### src/rtl/huff_pkg.sv
// Shared definitions for the Huffman encoder phase sequencer.
//   huff_st_t      : sequencer state encoding
//   HUFF_NSYM      : number of symbols handled by the encoder pipeline
//   HUFF_TIMEOUT   : default per-phase watchdog budget in cycles
//   huff_is_phase(): true for the states where a sub-block is working and the watchdog runs
package huff_pkg;

  typedef enum logic [2:0] {
    StIdle   = 3'd0,
    StCount  = 3'd1,
    StOrder  = 3'd2,
    StComb   = 3'd3,
    StDecode = 3'd4,
    StDone   = 3'd5,
    StErr    = 3'd6
  } huff_st_t;

  localparam int unsigned HUFF_NSYM    = 6;
  localparam int unsigned HUFF_TIMEOUT = 200;

  function automatic logic huff_is_phase(huff_st_t st);
    return (st == StOrder) || (st == StComb) || (st == StDecode);
  endfunction

endpackage

### src/rtl/huff_seq_ctrl_if.sv
// Handshake bundle between the phase sequencer and the encoder pipeline.
// master : sequencer side (drives starts, valids, grants, mem_sel, busy, err)
// slave  : pipeline side (drives gray_valid, done strobes, memory requests)
interface huff_seq_ctrl_if;
  import huff_pkg::*;

  logic gray_valid;
  logic cnt_en;
  logic cnt_clr;
  logic CNT_valid;
  logic ord_start;
  logic ord_done;
  logic cmb_start;
  logic mem_clear;
  logic cmb_done;
  logic dec_start;
  logic dec_done;
  logic code_valid;
  logic cmb_req;
  logic cmb_gnt;
  logic dec_req;
  logic dec_gnt;
  logic mem_sel;
  logic busy;
  logic err;

  modport master (
    input  gray_valid, ord_done, cmb_done, dec_done, cmb_req, dec_req,
    output cnt_en, cnt_clr, CNT_valid, ord_start, cmb_start, mem_clear, dec_start,
           code_valid, cmb_gnt, dec_gnt, mem_sel, busy, err
  );

  modport slave (
    output gray_valid, ord_done, cmb_done, dec_done, cmb_req, dec_req,
    input  cnt_en, cnt_clr, CNT_valid, ord_start, cmb_start, mem_clear, dec_start,
           code_valid, cmb_gnt, dec_gnt, mem_sel, busy, err
  );

endinterface

### src/rtl/huff_wdog.sv
// Per-phase watchdog counter.
// Ports:
//   clk, reset : clock, asynchronous active-low reset
//   clr        : restart the count (state entry)
//   en         : count this cycle (a sub-block phase is active)
//   expired    : the phase has used its last allowed cycle
module huff_wdog
  import huff_pkg::*;
#(
  parameter int unsigned TO_W    = 8,
  parameter int unsigned TIMEOUT = HUFF_TIMEOUT
) (
  input  logic clk,
  input  logic reset,
  input  logic clr,
  input  logic en,
  output logic expired
);

  logic [TO_W-1:0] cnt_q;

  assign expired = en && (cnt_q == TO_W'(TIMEOUT - 1));

  always_ff @(posedge clk or negedge reset) begin
    if (!reset) begin
      cnt_q <= '0;
    end else if (clr) begin
      cnt_q <= '0;
    end else if (en && !expired) begin
      cnt_q <= cnt_q + TO_W'(1);
    end
  end

endmodule

### src/rtl/huff_seq_ctrl.sv
// Phase sequencer and tree-memory arbiter for the Huffman encoder.
// Detects the grey-pixel burst, then walks count -> order -> combine -> decode, issuing
// one-cycle start pulses, CNT_valid and code_valid, and grants the shared tree memory to the
// combiner or decoder depending on the active phase. A stalled phase traps into a sticky error.
// Ports:
//   clk, reset : clock, asynchronous active-low reset
//   bus        : huff_seq_ctrl_if master modport (pixel valid, counter controls, phase
//                start/done handshakes, memory request/grant, mem_sel, busy, err)
module huff_seq_ctrl
  import huff_pkg::*;
#(
  parameter int unsigned CNT_W   = 8,
  parameter int unsigned TO_W    = 8,
  parameter int unsigned TIMEOUT = HUFF_TIMEOUT
) (
  input logic             clk,
  input logic             reset,
  huff_seq_ctrl_if.master bus
);

  huff_st_t         state_q, state_d;
  logic [CNT_W-1:0] cnt_q;
  logic             cnt_max;
  logic             wdog_clr, wdog_en, wdog_exp;

  logic cnt_valid_q, ord_start_q, cmb_start_q, dec_start_q, code_valid_q;
  logic mem_sel_q, err_q;

  assign cnt_max = (cnt_q == {CNT_W{1'b1}});

  // Done strobes win over a coincident watchdog expiry.
  always_comb begin
    state_d = state_q;
    unique case (state_q)
      StIdle: begin
        if (bus.gray_valid) state_d = StCount;
      end
      StCount: begin
        if (!bus.gray_valid) state_d = StOrder;
        else if (cnt_max)    state_d = StErr;
      end
      StOrder: begin
        if (bus.ord_done)  state_d = StComb;
        else if (wdog_exp) state_d = StErr;
      end
      StComb: begin
        if (bus.cmb_done)  state_d = StDecode;
        else if (wdog_exp) state_d = StErr;
      end
      StDecode: begin
        if (bus.dec_done)  state_d = StDone;
        else if (wdog_exp) state_d = StErr;
      end
      StDone:  state_d = StIdle;
      StErr:   state_d = StErr;
      default: state_d = StErr;
    endcase
  end

  assign wdog_clr = (state_d != state_q);
  assign wdog_en  = huff_is_phase(state_q);

  huff_wdog #(
    .TO_W    (TO_W),
    .TIMEOUT (TIMEOUT)
  ) u_wdog (
    .clk     (clk),
    .reset   (reset),
    .clr     (wdog_clr),
    .en      (wdog_en),
    .expired (wdog_exp)
  );

  // State, sample counter and registered outputs. Pulses are derived from the next state so
  // they line up with the first cycle of the phase they announce.
  always_ff @(posedge clk or negedge reset) begin
    if (!reset) begin
      state_q      <= StIdle;
      cnt_q        <= '0;
      cnt_valid_q  <= 1'b0;
      ord_start_q  <= 1'b0;
      cmb_start_q  <= 1'b0;
      dec_start_q  <= 1'b0;
      code_valid_q <= 1'b0;
      mem_sel_q    <= 1'b0;
      err_q        <= 1'b0;
    end else begin
      state_q <= state_d;

      // The accepting pixel in IDLE is the first sample.
      if (state_q == StIdle && bus.gray_valid) begin
        cnt_q <= CNT_W'(1);
      end else if (state_q == StCount && bus.gray_valid && !cnt_max) begin
        cnt_q <= cnt_q + CNT_W'(1);
      end

      cnt_valid_q  <= (state_d == StOrder)  && (state_q != StOrder);
      ord_start_q  <= (state_d == StOrder)  && (state_q != StOrder);
      cmb_start_q  <= (state_d == StComb)   && (state_q != StComb);
      dec_start_q  <= (state_d == StDecode) && (state_q != StDecode);
      code_valid_q <= (state_d == StDone);
      mem_sel_q    <= (state_d == StDecode) || (state_d == StDone);
      err_q        <= (state_d == StErr);
    end
  end

  assign bus.CNT_valid  = cnt_valid_q;
  assign bus.ord_start  = ord_start_q;
  assign bus.cmb_start  = cmb_start_q;
  assign bus.mem_clear  = cmb_start_q;
  assign bus.dec_start  = dec_start_q;
  assign bus.code_valid = code_valid_q;
  assign bus.mem_sel    = mem_sel_q;
  assign bus.err        = err_q;

  assign bus.cnt_en  = bus.gray_valid && ((state_q == StIdle) || (state_q == StCount));
  assign bus.cnt_clr = bus.gray_valid && (state_q == StIdle);
  assign bus.busy    = (state_q != StIdle);

  // Grants follow the live state so they drop the instant reset is asserted.
  assign bus.cmb_gnt = bus.cmb_req && (state_q == StComb);
  assign bus.dec_gnt = bus.dec_req && ((state_q == StDecode) || (state_q == StDone));

endmodule

### src/flat_wrapper.sv
// flat-port wrapper written by rule: the top's interface ports become plain ports
module huff_seq_ctrl_flat import huff_pkg::*;
#(
  parameter int unsigned CNT_W   = 8,
  parameter int unsigned TO_W    = 8,
  parameter int unsigned TIMEOUT = HUFF_TIMEOUT
)
  (clk, reset, bus_gray_valid, bus_ord_done, bus_cmb_done, bus_dec_done, bus_cmb_req, bus_dec_req, bus_cnt_en, bus_cnt_clr, bus_CNT_valid, bus_ord_start, bus_cmb_start, bus_mem_clear, bus_dec_start, bus_code_valid, bus_cmb_gnt, bus_dec_gnt, bus_mem_sel, bus_busy, bus_err);
  huff_seq_ctrl_if bus_i ();
  input logic clk;
  input logic reset;
  input wire logic [$bits(bus_i.gray_valid)-1:0] bus_gray_valid;
  input wire logic [$bits(bus_i.ord_done)-1:0] bus_ord_done;
  input wire logic [$bits(bus_i.cmb_done)-1:0] bus_cmb_done;
  input wire logic [$bits(bus_i.dec_done)-1:0] bus_dec_done;
  input wire logic [$bits(bus_i.cmb_req)-1:0] bus_cmb_req;
  input wire logic [$bits(bus_i.dec_req)-1:0] bus_dec_req;
  output wire logic [$bits(bus_i.cnt_en)-1:0] bus_cnt_en;
  output wire logic [$bits(bus_i.cnt_clr)-1:0] bus_cnt_clr;
  output wire logic [$bits(bus_i.CNT_valid)-1:0] bus_CNT_valid;
  output wire logic [$bits(bus_i.ord_start)-1:0] bus_ord_start;
  output wire logic [$bits(bus_i.cmb_start)-1:0] bus_cmb_start;
  output wire logic [$bits(bus_i.mem_clear)-1:0] bus_mem_clear;
  output wire logic [$bits(bus_i.dec_start)-1:0] bus_dec_start;
  output wire logic [$bits(bus_i.code_valid)-1:0] bus_code_valid;
  output wire logic [$bits(bus_i.cmb_gnt)-1:0] bus_cmb_gnt;
  output wire logic [$bits(bus_i.dec_gnt)-1:0] bus_dec_gnt;
  output wire logic [$bits(bus_i.mem_sel)-1:0] bus_mem_sel;
  output wire logic [$bits(bus_i.busy)-1:0] bus_busy;
  output wire logic [$bits(bus_i.err)-1:0] bus_err;
  assign bus_i.gray_valid = bus_gray_valid;
  assign bus_i.ord_done = bus_ord_done;
  assign bus_i.cmb_done = bus_cmb_done;
  assign bus_i.dec_done = bus_dec_done;
  assign bus_i.cmb_req = bus_cmb_req;
  assign bus_i.dec_req = bus_dec_req;
  assign bus_cnt_en = bus_i.cnt_en;
  assign bus_cnt_clr = bus_i.cnt_clr;
  assign bus_CNT_valid = bus_i.CNT_valid;
  assign bus_ord_start = bus_i.ord_start;
  assign bus_cmb_start = bus_i.cmb_start;
  assign bus_mem_clear = bus_i.mem_clear;
  assign bus_dec_start = bus_i.dec_start;
  assign bus_code_valid = bus_i.code_valid;
  assign bus_cmb_gnt = bus_i.cmb_gnt;
  assign bus_dec_gnt = bus_i.dec_gnt;
  assign bus_mem_sel = bus_i.mem_sel;
  assign bus_busy = bus_i.busy;
  assign bus_err = bus_i.err;
  huff_seq_ctrl #(.CNT_W(CNT_W), .TO_W(TO_W), .TIMEOUT(TIMEOUT)) u_core (.clk(clk), .reset(reset), .bus(bus_i));
endmodule
### config.mk
export PLATFORM = asap7
export DESIGN_NAME = huff_seq_ctrl_flat
export DESIGN_NICKNAME = d
export VERILOG_FILES = /design/src/rtl/huff_pkg.sv /design/src/rtl/huff_seq_ctrl_if.sv /design/src/rtl/huff_wdog.sv /design/src/rtl/huff_seq_ctrl.sv /design/src/flat_wrapper.sv
export SDC_FILE = /design/constraint.sdc
export NUM_CORES = 1
export LEC_CHECK = 0
export ABC_CLOCK_PERIOD_IN_PS = 490
export BUFFER_PORTS_ARGS = -buffer_cell BUFx2_ASAP7_75t_R
export CORE_MARGIN = 0.5
export CORE_UTILIZATION = 35
export CORNER = BC
export DETAILED_ROUTE_END_ITERATION = 16
export PLACE_DENSITY_LB_ADDON = 0.08
export SETUP_SLACK_MARGIN = 2.0
export SYNTH_ARGS = -nofsm -noshare
export SYNTH_HDL_FRONTEND = slang
export SYNTH_SLANG_ARGS = --single-unit
export TNS_END_PERCENT = 10
### constraint.sdc
# times in ps, capacitances in fF
create_clock -name clk -period 490 [get_ports clk]
set_input_delay 98 -clock clk [delete_from_list [all_inputs] [get_ports clk]]
set_output_delay 98 -clock clk [all_outputs]
set_load 2 [all_outputs]
### asap7_excerpts/config.mk
# Some lines of asap7/config.mk
# A value set with ?= is a default, which the design's own settings replace.
export DONT_USE_CELLS          = *x1p*_ASAP7* *xp*_ASAP7*
export DONT_USE_CELLS          += SDF* ICG*
export IO_PLACER_H             ?= M4
export IO_PLACER_V             ?= M5
export MIN_ROUTING_LAYER       ?= M2
export MIN_CLK_ROUTING_LAYER   ?= M4
export MAX_ROUTING_LAYER       ?= M7
### asap7_excerpts/tech.lef
# Some lines of asap7/lef/asap7_tech_1x_201209.lef
LAYER M2
  TYPE ROUTING ;
  DIRECTION HORIZONTAL ;
  WIDTH 0.018 ;
  PITCH 0.045 0.036 ;
END M2
LAYER M3
  TYPE ROUTING ;
  DIRECTION VERTICAL ;
  PITCH 0.036 ;
  WIDTH 0.018 ;
END M3
LAYER M4
  TYPE ROUTING ;
  DIRECTION HORIZONTAL ;
  PITCH 0.048 ;
  WIDTH 0.024 ;
END M4
LAYER M5
  TYPE ROUTING ;
  DIRECTION VERTICAL ;
  PITCH 0.048 ;
  WIDTH 0.024 ;
END M5
LAYER M6
  TYPE ROUTING ;
  DIRECTION HORIZONTAL ;
  PITCH 0.064 ;
  WIDTH 0.032 ;
END M6
LAYER M7
  TYPE ROUTING ;
  DIRECTION VERTICAL ;
  PITCH 0.064 ;
  WIDTH 0.032 ;
  TYPE ROUTING ;
  DIRECTION VERTICAL ;
END M7
# Some lines of asap7/lef/asap7sc7p5t_28_R_1x_220121a.lef
SITE asap7sc7p5t
  CLASS CORE ;
  SIZE 0.054 BY 0.270 ;
END asap7sc7p5t
### asap7_excerpts/setRC.tcl
# Some lines of asap7/setRC.tcl
# kohm/um and fF/um, for estimates until the routed wires are extracted.
set_layer_rc -layer M2 -resistance 4.62311E-02 -capacitance 1.84542E-01
set_layer_rc -layer M3 -resistance 3.63251E-02 -capacitance 1.53955E-01
set_layer_rc -layer M4 -resistance 2.03083E-02 -capacitance 1.89434E-01
set_layer_rc -layer M5 -resistance 1.93005E-02 -capacitance 1.71593E-01
set_layer_rc -layer M6 -resistance 1.18619E-02 -capacitance 1.76146E-01
set_layer_rc -layer M7 -resistance 1.25311E-02 -capacitance 1.47030E-01
set_wire_rc -signal -resistance 3.23151E-02 -capacitance 1.73323E-01
set_wire_rc -clock -resistance 5.13971E-02 -capacitance 1.44549E-01
### asap7_excerpts/cells.lib
/* Parts of the Liberty data used for synthesis and timing (excerpt, values as in the source).
   Cells: for some kinds of gate, the type with the most total area after synthesis of run 1. It
   also covers part of the worst setup path after layout of run 1. Some of that path's arcs have
   their delay table, in full. The other tables are samples, cut to their first index points. Units
   and nominal conditions, the same in each file, are given once. Everything else is left out. */
/* asap7/lib/NLDM/asap7sc7p5t_INVBUF_RVT_FF_nldm_220122.lib.gz */
library (asap7sc7p5t_INVBUF_RVT_FF_nldm_211120) {
  delay_model : table_lookup;
  capacitive_load_unit (1,ff);
  leakage_power_unit : "1pW";
  time_unit : "1ps";
  voltage_unit : "1V";
  input_threshold_pct_fall : 50;
  input_threshold_pct_rise : 50;
  nom_temperature : 0;
  nom_voltage : 0.77;
  output_threshold_pct_fall : 50;
  output_threshold_pct_rise : 50;
  slew_lower_threshold_pct_fall : 10;
  slew_lower_threshold_pct_rise : 10;
  slew_upper_threshold_pct_fall : 90;
  slew_upper_threshold_pct_rise : 90;
  operating_conditions (PVT_0P77V_0C) {
    process : 1;
    temperature : 0;
    voltage : 0.77;
  }
  lu_table_template (delay_template_7x7_x1) {
    variable_1 : input_net_transition;
    variable_2 : total_output_net_capacitance;
  }
  cell (BUFx2_ASAP7_75t_R) {
    area : 0.0729;
    pin (Y) {
      direction : output;
      function : "A";
      max_capacitance : 92.16;
      timing () {
        related_pin : "A";
        timing_sense : positive_unate;
        timing_type : combinational;
        cell_rise (delay_template_7x7_x1) {
          index_1 ("5, 10, 20, 40, 80, 160, 320");
          index_2 ("1.44, 2.88, 5.76, 11.52, 23.04, 46.08, 92.16");
          values ( \
            "12.833, 15.1458, 19.2469, 27.0069, 42.2618, 72.6543, 133.354", \
            "14.375, 16.6819, 20.7855, 28.5441, 43.7948, 74.1835, 134.892", \
            "17.1077, 19.4002, 23.4934, 31.2509, 46.5124, 76.8973, 137.61", \
            "20.8177, 23.184, 27.2907, 35.1222, 50.3904, 80.7705, 141.482", \
            "25.6039, 28.1015, 32.3042, 40.0777, 55.4388, 85.8452, 146.558", \
            "31.6728, 34.398, 38.8072, 46.5747, 61.8341, 92.0182, 152.527", \
            "38.4882, 41.6179, 46.4592, 54.3858, 69.8277, 100.137, 160.306" \
          );
        }
      }
    }
    pin (A) {
      direction : input;
      capacitance : 0.577042;
    }
  }
  cell (INVx1_ASAP7_75t_R) {
    area : 0.04374;
    leakage_power () {
      value : 32.6162;
    }
    pin (Y) {
      direction : output;
      function : "!A";
      max_capacitance : 46.08;
      timing () {
        related_pin : "A";
        timing_sense : negative_unate;
        timing_type : combinational;
        cell_rise (delay_template_7x7_x1) {
          index_1 ("5, 10, 20, 40, 80, 160, 320");
          index_2 ("0.72, 1.44, 2.88, 5.76, 11.52, 23.04, 46.08");
          values ( \
            "5.14806, 7.10554, 10.9386, 18.4988, 33.611, 63.8098, 124.057", \
            "6.61307, 8.77241, 12.5882, 20.1878, 35.2695, 65.3812, 125.717", \
            "8.68634, 11.5546, 16.0743, 23.6779, 38.7117, 68.7532, 129.057", \
            "11.5826, 15.3862, 21.4407, 30.6086, 45.8807, 76.0423, 136.01", \
            "15.5679, 20.7902, 28.861, 41.2033, 59.6935, 89.9615, 149.886", \
            "21.3729, 28.3053, 39.0587, 55.8996, 80.5968, 117.616, 178.899", \
            "30.1036, 39.2435, 53.6985, 75.924, 109.691, 159.007, 233.942" \
          );
        }
      }
    }
    pin (A) {
      direction : input;
      capacitance : 0.683716;
    }
  }
}
/* asap7/lib/NLDM/asap7sc7p5t_SIMPLE_RVT_FF_nldm_211120.lib.gz */
library (asap7sc7p5t_SIMPLE_RVT_FF_nldm_250407) {
  power_lut_template (power_template_7x7) {
    variable_1 : input_transition_time;
    variable_2 : total_output_net_capacitance;
  }
  cell (AND3x1_ASAP7_75t_R) {
    area : 0.08748;
    cell_leakage_power : 64.4823;
    leakage_power () {
      value : 64.4823;
    }
    pin (Y) {
      direction : output;
      function : "(A * B * C)";
      max_capacitance : 46.08;
      internal_power () {
        related_pin : "C";
        rise_power (power_template_7x7) {
          index_1 ("5, 10");
          index_2 ("0.72, 1.44");
          values ( \
            "0.362125, 0.371959", \
            "0.351447, 0.361175" \
          );
        }
      }
    }
    pin (A) {
      direction : input;
      capacitance : 0.653322;
    }
    pin (B) {
      direction : input;
      capacitance : 0.612447;
    }
    pin (C) {
      direction : input;
      capacitance : 0.645417;
    }
  }
  cell (NAND2x1_ASAP7_75t_R) {
    area : 0.08748;
    cell_leakage_power : 73.0228;
    leakage_power () {
      value : 73.0228;
    }
    pin (Y) {
      direction : output;
      function : "(!A) + (!B)";
      max_capacitance : 46.08;
    }
    pin (A) {
      direction : input;
      capacitance : 1.07898;
    }
    pin (B) {
      direction : input;
      capacitance : 1.08055;
    }
  }
}
/* asap7/lib/NLDM/asap7sc7p5t_SEQ_RVT_FF_nldm_220123.lib */
library (asap7sc7p5t_SEQ_RVT_FF_nldm_220123) {
  lu_table_template (delay_template_7x7) {
    variable_1 : input_net_transition;
    variable_2 : total_output_net_capacitance;
  }
  power_lut_template (passive_power_template_7x1) {
    variable_1 : input_transition_time;
  }
  cell (DFFASRHQNx1_ASAP7_75t_R) {
    area : 0.37908;
    leakage_power () {
      value : 190.671;
    }
    pin (QN) {
      direction : output;
      function : "IQN";
      max_capacitance : 46.08;
      timing () {
        related_pin : "CLK";
        timing_sense : non_unate;
        timing_type : rising_edge;
        cell_fall (delay_template_7x7) {
          index_1 ("5, 10, 20, 40, 80, 160, 320");
          index_2 ("0.72, 1.44, 2.88, 5.76, 11.52, 23.04, 46.08");
          values ( \
            "36.5224, 40.4407, 46.7566, 56.3899, 71.9257, 99.6584, 153.253", \
            "38.0546, 41.9779, 48.2945, 57.9249, 73.4601, 101.169, 154.744", \
            "40.8568, 44.7739, 51.0991, 60.73, 76.2625, 103.966, 157.508", \
            "45.0069, 48.9207, 55.2367, 64.8754, 80.4174, 108.155, 161.747", \
            "50.5199, 54.4289, 60.7485, 70.3828, 85.9414, 113.695, 167.257", \
            "57.7569, 61.6462, 67.9493, 77.5765, 93.1119, 120.851, 174.49", \
            "66.8251, 70.6945, 76.9778, 86.5942, 102.135, 129.85, 183.41" \
          );
        }
      }
    }
    pin (CLK) {
      direction : input;
      capacitance : 0.503152;
      internal_power () {
        when : "(!D * !RESETN * !SETN * !QN)";
        rise_power (passive_power_template_7x1) {
          index_1 ("5, 10, 20");
          values ( \
            "0.3345, 0.32966, 0.324972" \
          );
        }
      }
    }
    pin (D) {
      direction : input;
      capacitance : 0.623429;
    }
    pin (RESETN) {
      direction : input;
      capacitance : 0.802909;
    }
    pin (SETN) {
      direction : input;
      capacitance : 1.16446;
    }
    ff (IQN,IQNN) {
      clear : "!SETN";
      clocked_on : "CLK";
      next_state : "!D";
      preset : "!RESETN";
    }
  }
}
Word-level counts from Yosys, hierarchy flattened
Cells that the tools add are included. Widths: inputs -> output; s select.

Register bits: 25. Input port bits: 8. Output and inout port bits: 13. Word-level logic and storage cells: 61.

$add $sub $neg: 2. Eq/ne operators: 16. Multiplexer cells: 12. Reduce and logical (&&, ||, !) cells: 22.

Operators by type and width (count): $mux 8 (4); $mux 3 (7); $pmux 3 s6 (1); $add 8x1->8 const B (2); $eq 8x8->1 const B (2); $eq 3x3->1 const B (5); $eq 3x2->1 const B (4); $logic_and 1x1->1 (11); $ne 3x2->1 const B (2); $logic_or 1x1->1 (5); $reduce_bool 2->1 (2); $eq 3x1->1 const B (1); $logic_not 3->1 (1); $ne 3x3->1 (1); $ne 3x3->1 const B (1); $reduce_bool 3->1 (1); $logic_not 1->1 (2).

Longest topological paths before layout
Gate-level depths: netlist of run 1.

Word-level depth: 9. Gate-level depth with buffers: 6. Depth with buffers taken out: 5.

Hierarchy
From an unflattened synthesis of run 1, not the netlist that was laid out.

Cell total of the unflattened synthesis: 159. Area total of the unflattened synthesis: 22.774 sq um.

By module, submodules not included: huff_seq_ctrl (instances 1, cells each 117, area each 16.563 sq um, seq. area each 6.444 sq um); huff_wdog (instances 1, cells each 42, area each 6.211 sq um, seq. area each 3.033 sq um).

Worst setup path before layout of run 1
Ideal clock, no wire load.

Kind: in2out. Start: in bus_gray_valid. End: out bus_cnt_clr. Data arrival time: 139.7 ps. Data required time: 392.0 ps. Setup slack: 252.3 ps. Stages on the path: 2. Path buffers: 1. Cells stage by stage: AND4x1 > BUFx2.

Cells in the longest elaborated chain, start to end: 1.

Ends and longest elaborated chain: from (decl) (line flat_wrapper.sv:12) `input wire logic [$bits(bus_i.gray_valid)-1:0] bus_gray_valid;`; $logic_and 1x1->1 (line huff_seq_ctrl.sv:117) `assign bus.cnt_clr = bus.gray_valid && (state_q == StIdle);`; to (decl) (line flat_wrapper.sv:19) `output wire logic [$bits(bus_i.cnt_clr)-1:0] bus_cnt_clr;`.

No other way between the ends.

Worst setup path in the final report of run 1
Start: reg u_core.state_q[1]. End: out bus_cmb_gnt.

Cells in the longest elaborated chain, start to end: 2.

Ends and longest elaborated chain: from (decl) (line huff_seq_ctrl.sv:21) `huff_st_t state_q, state_d;`; from (signal assigned) (line huff_seq_ctrl.sv:78) `state_q <= StIdle;`; from (signal assigned) (line huff_seq_ctrl.sv:88) `state_q <= state_d;`; $eq 3x2->1 (line huff_seq_ctrl.sv:121) `assign bus.cmb_gnt = bus.cmb_req && (state_q == StComb);`; $logic_and 1x1->1 (line huff_seq_ctrl.sv:121); to (decl) (line flat_wrapper.sv:26) `output wire logic [$bits(bus_i.cmb_gnt)-1:0] bus_cmb_gnt;`.

No other way between the ends.

The excerpt's cells in the synthesized netlist of run 1
Cells by type: DFFASRHQNx1 (count 25, area of all instances 9.477 sq um); AND3x1 (count 13, area of all instances 1.137 sq um); NAND2x1 (count 9, area of all instances 0.787 sq um); INVx1 (count 17, area of all instances 0.744 sq um); BUFx2 (count 5, area of all instances 0.364 sq um); types not in the excerpt (27) (count 82, area of all instances 8.996 sq um); all cells (count 151, area of all instances 21.506 sq um).

Worst setup path after layout of run 1, arc by arc
Extracted parasitics: loads include the wires, and delays are computed at the effective capacitance, not at the whole load.

Kind: reg2out. Clock arrival at the launching flip-flop: 37.0 ps.

Arcs: DFFASRHQNx1 (pins CLK to QN, transitions rise to fall, input wire delay 0.0 ps, input slew 32.5 ps, load capacitance 10.55 fF, cell delay 74.7 ps, output arrival 111.6 ps); INVx1 (pins A to Y, transitions fall to rise, input wire delay 2.6 ps, input slew 68.9 ps, load capacitance 5.00 fF, cell delay 35.0 ps, output arrival 149.2 ps); AND3x1 (pins C to Y, transitions rise to rise, input wire delay 0.3 ps, input slew 46.7 ps, load capacitance 1.31 fF, cell delay 23.3 ps, output arrival 172.8 ps); AND2x2 (pins B to Y, transitions rise to rise, input wire delay 0.1 ps, input slew 13.6 ps, load capacitance 0.59 fF, cell delay 15.5 ps, output arrival 188.4 ps); BUFx2 (pins A to Y, transitions rise to rise, input wire delay 0.0 ps, input slew 6.0 ps, load capacitance 2.13 fF, cell delay 14.2 ps, output arrival 202.6 ps).

Data arrival time: 202.8 ps. Data required time: 392.0 ps. Setup slack: 189.2 ps.

==> results.toml, run 1 <==
[floorplanning]
io_pins = 21
fp-row-count = 28
dieHeight_um = 8.84
dieArea_um2 = 78.1
fp.dieW_um = 8.84
core_area_um2 = 58.8
initial_core_util_pct = 36.6

[final_layout]
final_layout_size_suffix_gt1_share_pct = 32.3
final-seq-area_um2 = 9.48
fin_nets = 201
syn2layout_area_growth_pct = 18.8
diodes = 0
stdcell_count = 248
multi_input_area_um2 = 10.5
n_fill_cell = 311

[detailed_routing]
vias_per_cell = 6.02
routed_wl_um = 390
drt_iter0_drc = 8
final_antenna_net_count = 0
vias = 1492
drt_pre_antenna_iters = 3
drt-wirelength-per-cell_um = 1.57
drc = 0

[run]
maxCapViolations = 0

[critical_path]
end_kind = "output port"
timing.rr.start = "u_core.state_q[2]"
setup.worst_path.start_class = "flop"
worstPathMaxFanout = 13
cp-startpoint = "u_core.state_q[1]"
criticalPathCategory = "flop to output port"
cp.arrival_ps = 203
required_ps = 392
cp_slowest_stage_delay_ps = 75
cp_slowest_cell = "DFFASRHQNx1"
crit_chain = "INVx1 -> AND3x1 -> AND2x2 -> BUFx2"

[cts]
htreeDepth = 1
cts_buffers = 3
cts_tree = "done"
clkLatencyLatePin_ps = 37
cts.clk_slew.worst_paths_ps = 33
clock_path_buffers = 2
cts_setup_buffers = 0
holdBufCountCts = 0
clk_root_buffer_cell = "BUFx2"
clkSinkCount = 25
postCtsResizedCells = 0

[sta]
period_minus_slack_ps = 301
setup_ws_ps = 189
slew_violations = 0
tns_ps = 0
maxSlewHeadroom_pct = 74.3
skew_ps = 3.39
rsz0062_at_grt = "no"
post-route-period-util_pct = 61.4
timing.final.hold_violations = 0
setup_viol = 0
tightestPinTransition_ps = 82.1
max_freq_mhz = 3320

[synthesis]
syn_avg_cell_area_um2 = 0.142
yosysWarnings = 1
synth-seq-cells = 25
syn-instance-count = 151
syn-cell-area_um2 = 21.5
synth_flop_cell = "DFFASRHQNx1"
yosysTopAreaCell = "DFFASRHQNx1"
async_flop_share_pct = 100
yosysSeqAreaShare_pct = 44.1
synth_area_leaders = "DFFASRHQNx1 (44%), AND3x1 (5.3%), AND2x2 (3.7%), NAND2x1 (3.7%), INVx1 (3.5%)"
yosys.area.top_type_share_pct = 44.1
synth_cell_types = 32

[placement]
portBuffers = 20
gp_congestion = 0.514
pre_cts_ws_ps = 217
dp_hpwl_um = 293
place_inst = 244

[pwr]
leakagePower_uw = 0.0139
total_power_uw = 104
irDropWorstVdd_mv = 1.04
powerDensity_nw_per_um2 = 4070

[grt]
grt_max_degree = 26
grt_pass1_wl_um = 667
grt_pass1_vias = 1416
grt_overflow = 0
grt.total_usage_pct = 6.68

[min_path]
hp-start = "u_core.cnt_q[6]"
hold_class = "flop to flop"

[status]
outcome = "complete, no violations"
metal layers:
metal,GRT usage [%],routed length (µm),vias to the layer above
M7,0,0,-
M6,0,0,0
M5,1.73,8,0
M4,1.23,24,10
M3,13.4,198,61
M2,16.0,158,842
M1,-,-,579
layout by cell type (no fill, tap or decap), drive strengths merged:
cell,Yosys,final
INV,20,20
OA222,1,1
XOR2,2,2
AOI211,2,2
TIEHI,1,25
OA211,4,4
AND3,17,17
OAI22,1,1
XNOR2,4,4
AND4,7,7
NAND3,2,2
AO21,6,6
NAND2,9,9
OR2,1,1
DFFASRHQN,25,25
BUF,7,24
OA21,2,2
NOR2,8,8
AND2,9,9
OA22,1,1
OR5,3,3
OAI21,1,1
OR3,8,8
AOI21,2,2
OR4,5,5
OA221,2,2
NOR3,1,1
cell usage after synthesis (5+ instances only):
cell,number
AND2x2,9
AND3x1,13
AO21x1,5
BUFx2,5
DFFASRHQNx1,25
INVx1,17
NAND2x1,9
NOR2x1,8
OR3x1,8
OR4x1,5
state kept, by name, indices dropped and copies added (netlist names):
name	cells
u_core.bus.CNT_valid	1
u_core.bus.cmb_start	1
u_core.bus.code_valid	1
u_core.bus.dec_start	1
u_core.bus.err	1
u_core.bus.mem_sel	1
u_core.cnt_q	8
u_core.state_q	3
u_core.u_wdog.cnt_q	8
cell type report:
| cell class | instances | share of cell area, % |
|---|---|---|
| Clock buffer | 4 | 1.77 |
| Inverter | 20 | 3.59 |
| Multi-Input combinational cell | 98 | 41.2 |
| Sequential cell | 25 | 37.1 |
| Tap cell | 56 | 6.39 |
| Tie cell | 25 | 4.28 |
| Timing Repair Buffer | 20 | 5.70 |
path summary, 6_finish.rpt:
kind	to	slack, ps	cells after the start
min in group asynchronous	u_core.u_wdog.cnt_q[5]	67	1
max in group asynchronous	u_core.bus.CNT_valid	403	1
worst min register to register	u_core.cnt_q[6]	47	1
worst max register to register	u_core.u_wdog.cnt_q[3]	250	5
worst min-delay path	u_core.cnt_q[6]	47	1
worst max-delay path	bus_cmb_gnt	189	4
stage by stage:
step                      area (µm²)  utilization [%]  hold slack [ps]
final                           25.6             43.5             46.8
after global routing            25.6             43.5             48.5
after CTS                       25.6             43.5             47.0
after detailed placement        25.1             42.7             46.8
after global placement          25.1             42.7             47.0
after floorplan                 22.6                -             44.0
logic make-up after synthesis:
logic type	after synthesis	synth area share, %
AO/OA/AOI/OAI	22	13.2
XOR/XNOR	6	4.47
flip-flops	25	44.1
buffers and inverters	27	6.78
AND/OR/NAND/NOR	70	31.3
other	1	0.203
power by group:
group | switching, µW | leakage, µW | internal (µW)
Combinational | 4.14 | 0.0108 | 1.13
Sequential | 0 | 0.00282 | 51.6
Clock | 24.7 | 0.000359 | 22.3
Total | 28.9 | 0.0139 | 75.1
worst max-delay path, delay by kind of cell, from the launching register on:
kind,cells,cell delay [ps]
buf+inv,2,49
simple gates,2,39
flops,1,75
Power figures use the tool's default switching activity.
==> run 2, diff against run 1 <==
- ABC_CLOCK_PERIOD_IN_PS: 490 -> 265
- clock period: 490 -> 265 ps (I/O delays scaled with it)
==> run 2 against run 1 <==
Total power is 62% higher. Clock power increased by 35%. Core utilization down 0.12 points. Clock skew shrank 0.28 ps. Largest power group unchanged.
==> results.toml, run 2 (synthesized netlist as in run 1, its figures left out) <==
[final_layout]
diodes = 0
reg.largest.list = "u_core.cnt_q (8), u_core.u_wdog.cnt_q (8), u_core.state_q (3)"
final_layout_size_suffix_gt1_share_pct = 32.6
syn2layout_area_growth_pct = 18.5
fin_nets = 202
stdcell_count = 249
final_cell_mix = "DFFASRHQNx1 (25), TIEHIx1 (25), BUFx2 (24)"
final_core_util_pct = 43.4
n_fill_cell = 312

[sta]
max_freq_mhz = 3990
setup_viol = 0
maxSlewHeadroom_pct = 73.6
period_minus_slack_ps = 251
skew_ps = 3.11
tightestPinTransition_ps = 84.6
rsz0062_at_grt = "no"
post-route-period-util_pct = 94.7
setup_ws_ps = 14.1
tns_ps = 0
timing.final.hold_violations = 0
slew_violations = 0

[placement]
pre_cts_ws_ps = 47.4
place_inst = 245
portBuffers = 20
dp_hpwl_um = 284
gp_congestion = 0.516

[critical_path]
path_depth = 4
required_ps = 212
cp_slowest_cell = "DFFASRHQNx1"
cp-startpoint = "u_core.state_q[1]"
timing.rr.start = "u_core.state_q[1]"
criticalPathCategory = "flop to output port"
worstSetupEndpoint = "bus_cmb_gnt"
cp.arrival_ps = 198
rr_endpoint = "u_core.u_wdog.cnt_q[3]"
worstPathMaxFanout = 13
crit_chain = "INVx1 -> AND3x1 -> AND2x2 -> BUFx2"
r2r_slack_ps = 41
setup.worst_path.start_class = "flop"
cp_slowest_stage_delay_ps = 74
r2r_cells = 5
crit_family = "flip-flops"
end_kind = "output port"
path_buf_inv = 2

[floorplanning]
fp.dieW_um = 8.84
dieArea_um2 = 78.1
fp-row-count = 28
dieHeight_um = 8.84
initial_core_util_pct = 36.6
core_area_um2 = 58.8
io_pins = 21

[grt]
grt.total_usage_pct = 6.25
grt_max_degree = 26
grt_overflow = 0
grt_pass1_wl_um = 620
grt_pass1_vias = 1392

[cts]
clk_root_buffer_cell = "BUFx2"
cts_tree = "done"
htreeDepth = 1
cts_setup_buffers = 0
clkSinkCount = 25
clock_path_buffers = 2
postCtsResizedCells = 0
cts_buffers = 3
holdBufCountCts = 0
clkLatencyLatePin_ps = 37
cts.clk_slew.worst_paths_ps = 31

[pwr]
combPwrFrac_pct = 5.8
seqPwrFrac_pct = 56.7
p_switching_uw = 50.6
p_int_uw = 118
clkPwrFrac_pct = 37.6
irDropWorstVdd_mv = 1.77
swShare_pct = 30.0
leakagePower_uw = 0.0139
powerDensity_nw_per_um2 = 6610
total_power_uw = 169

[detailed_routing]
m2Wirelength_um = 154
drc = 0
vias = 1450
final_antenna_net_count = 0
m3_length_um = 188
drt_pre_antenna_iters = 2
drt_iter0_drc = 16
wl_m4_um = 24
drt-wirelength-per-cell_um = 1.52
routed_wl_um = 378
vias_per_cell = 5.82

[status]
outcome = "complete, no violations"

[run]
maxCapViolations = 0

[min_path]
hold_class = "input pin to asynchronous set/reset pin"
-- run 2: metrics by stage --
step	area [µm²]	hold slack [ps]
after detailed placement	25.2	47.3
final	25.5	24.8
after CTS	25.5	24.3
after global routing	25.5	24.1
after global placement	25.2	46.3
after floorplan	22.6	36.1
-- run 2: worst min path at each step --
stage / slack [ps] / from / to
after floorplan: 36 / reset / u_core.bus.CNT_valid
after global placement: 46 / u_core.cnt_q[7] / u_core.cnt_q[7]
after detailed placement: 47 / u_core.cnt_q[7] / u_core.cnt_q[7]
after CTS: 24 / reset / u_core.u_wdog.cnt_q[5]
after global routing: 24 / reset / u_core.u_wdog.cnt_q[5]
final: 25 / reset / u_core.u_wdog.cnt_q[5]
-- run 2: per-layer routing --
layer / share of wire, % / global-route usage (%) / up-vias
M3: 50 / 12.8 / 60
M5: 2.9 / 1.84 / 0
M7: 0 / 0 / -
M4: 6.3 / 1.28 / 11
M2: 41 / 14.4 / 798
M6: 0 / 0 / 0
M1: - / - / 581
-- run 2: power groups by stage --
stage / Clock [µW] / Combinational, µW / Sequential [µW]
after global routing: 67.4 / 10.4 / 95.5
after global placement: 0 / 9.65 / 98.7
after detailed placement: 0 / 9.66 / 98.7
after floorplan: 0 / 3.61 / 98.7
after CTS: 65.2 / 9.67 / 95.5
final: 63.4 / 9.70 / 95.5
-- run 2: area by class of cell --
class	count	area (µm²)	share of cell area [%]
well taps	56	1.63	6.41
clock buffers	4	0.292	1.14
flip-flops and latches	25	9.48	37.2
repair buffers	21	1.55	6.06
tie cells	25	1.09	4.29
multi-input cells	98	10.5	41.3
inverters	20	0.919	3.60
-- run 2: worst reg2reg max path, delay by kind of cell, from the launching register on --
family | cells | stage delay [ps]
AOI/OAI and AO/OA | 1 | 33
DFF | 1 | 74
xor gates and xnor gates | 1 | 26
and+or+nand+nor | 2 | 45
buffers and inverters | 1 | 34
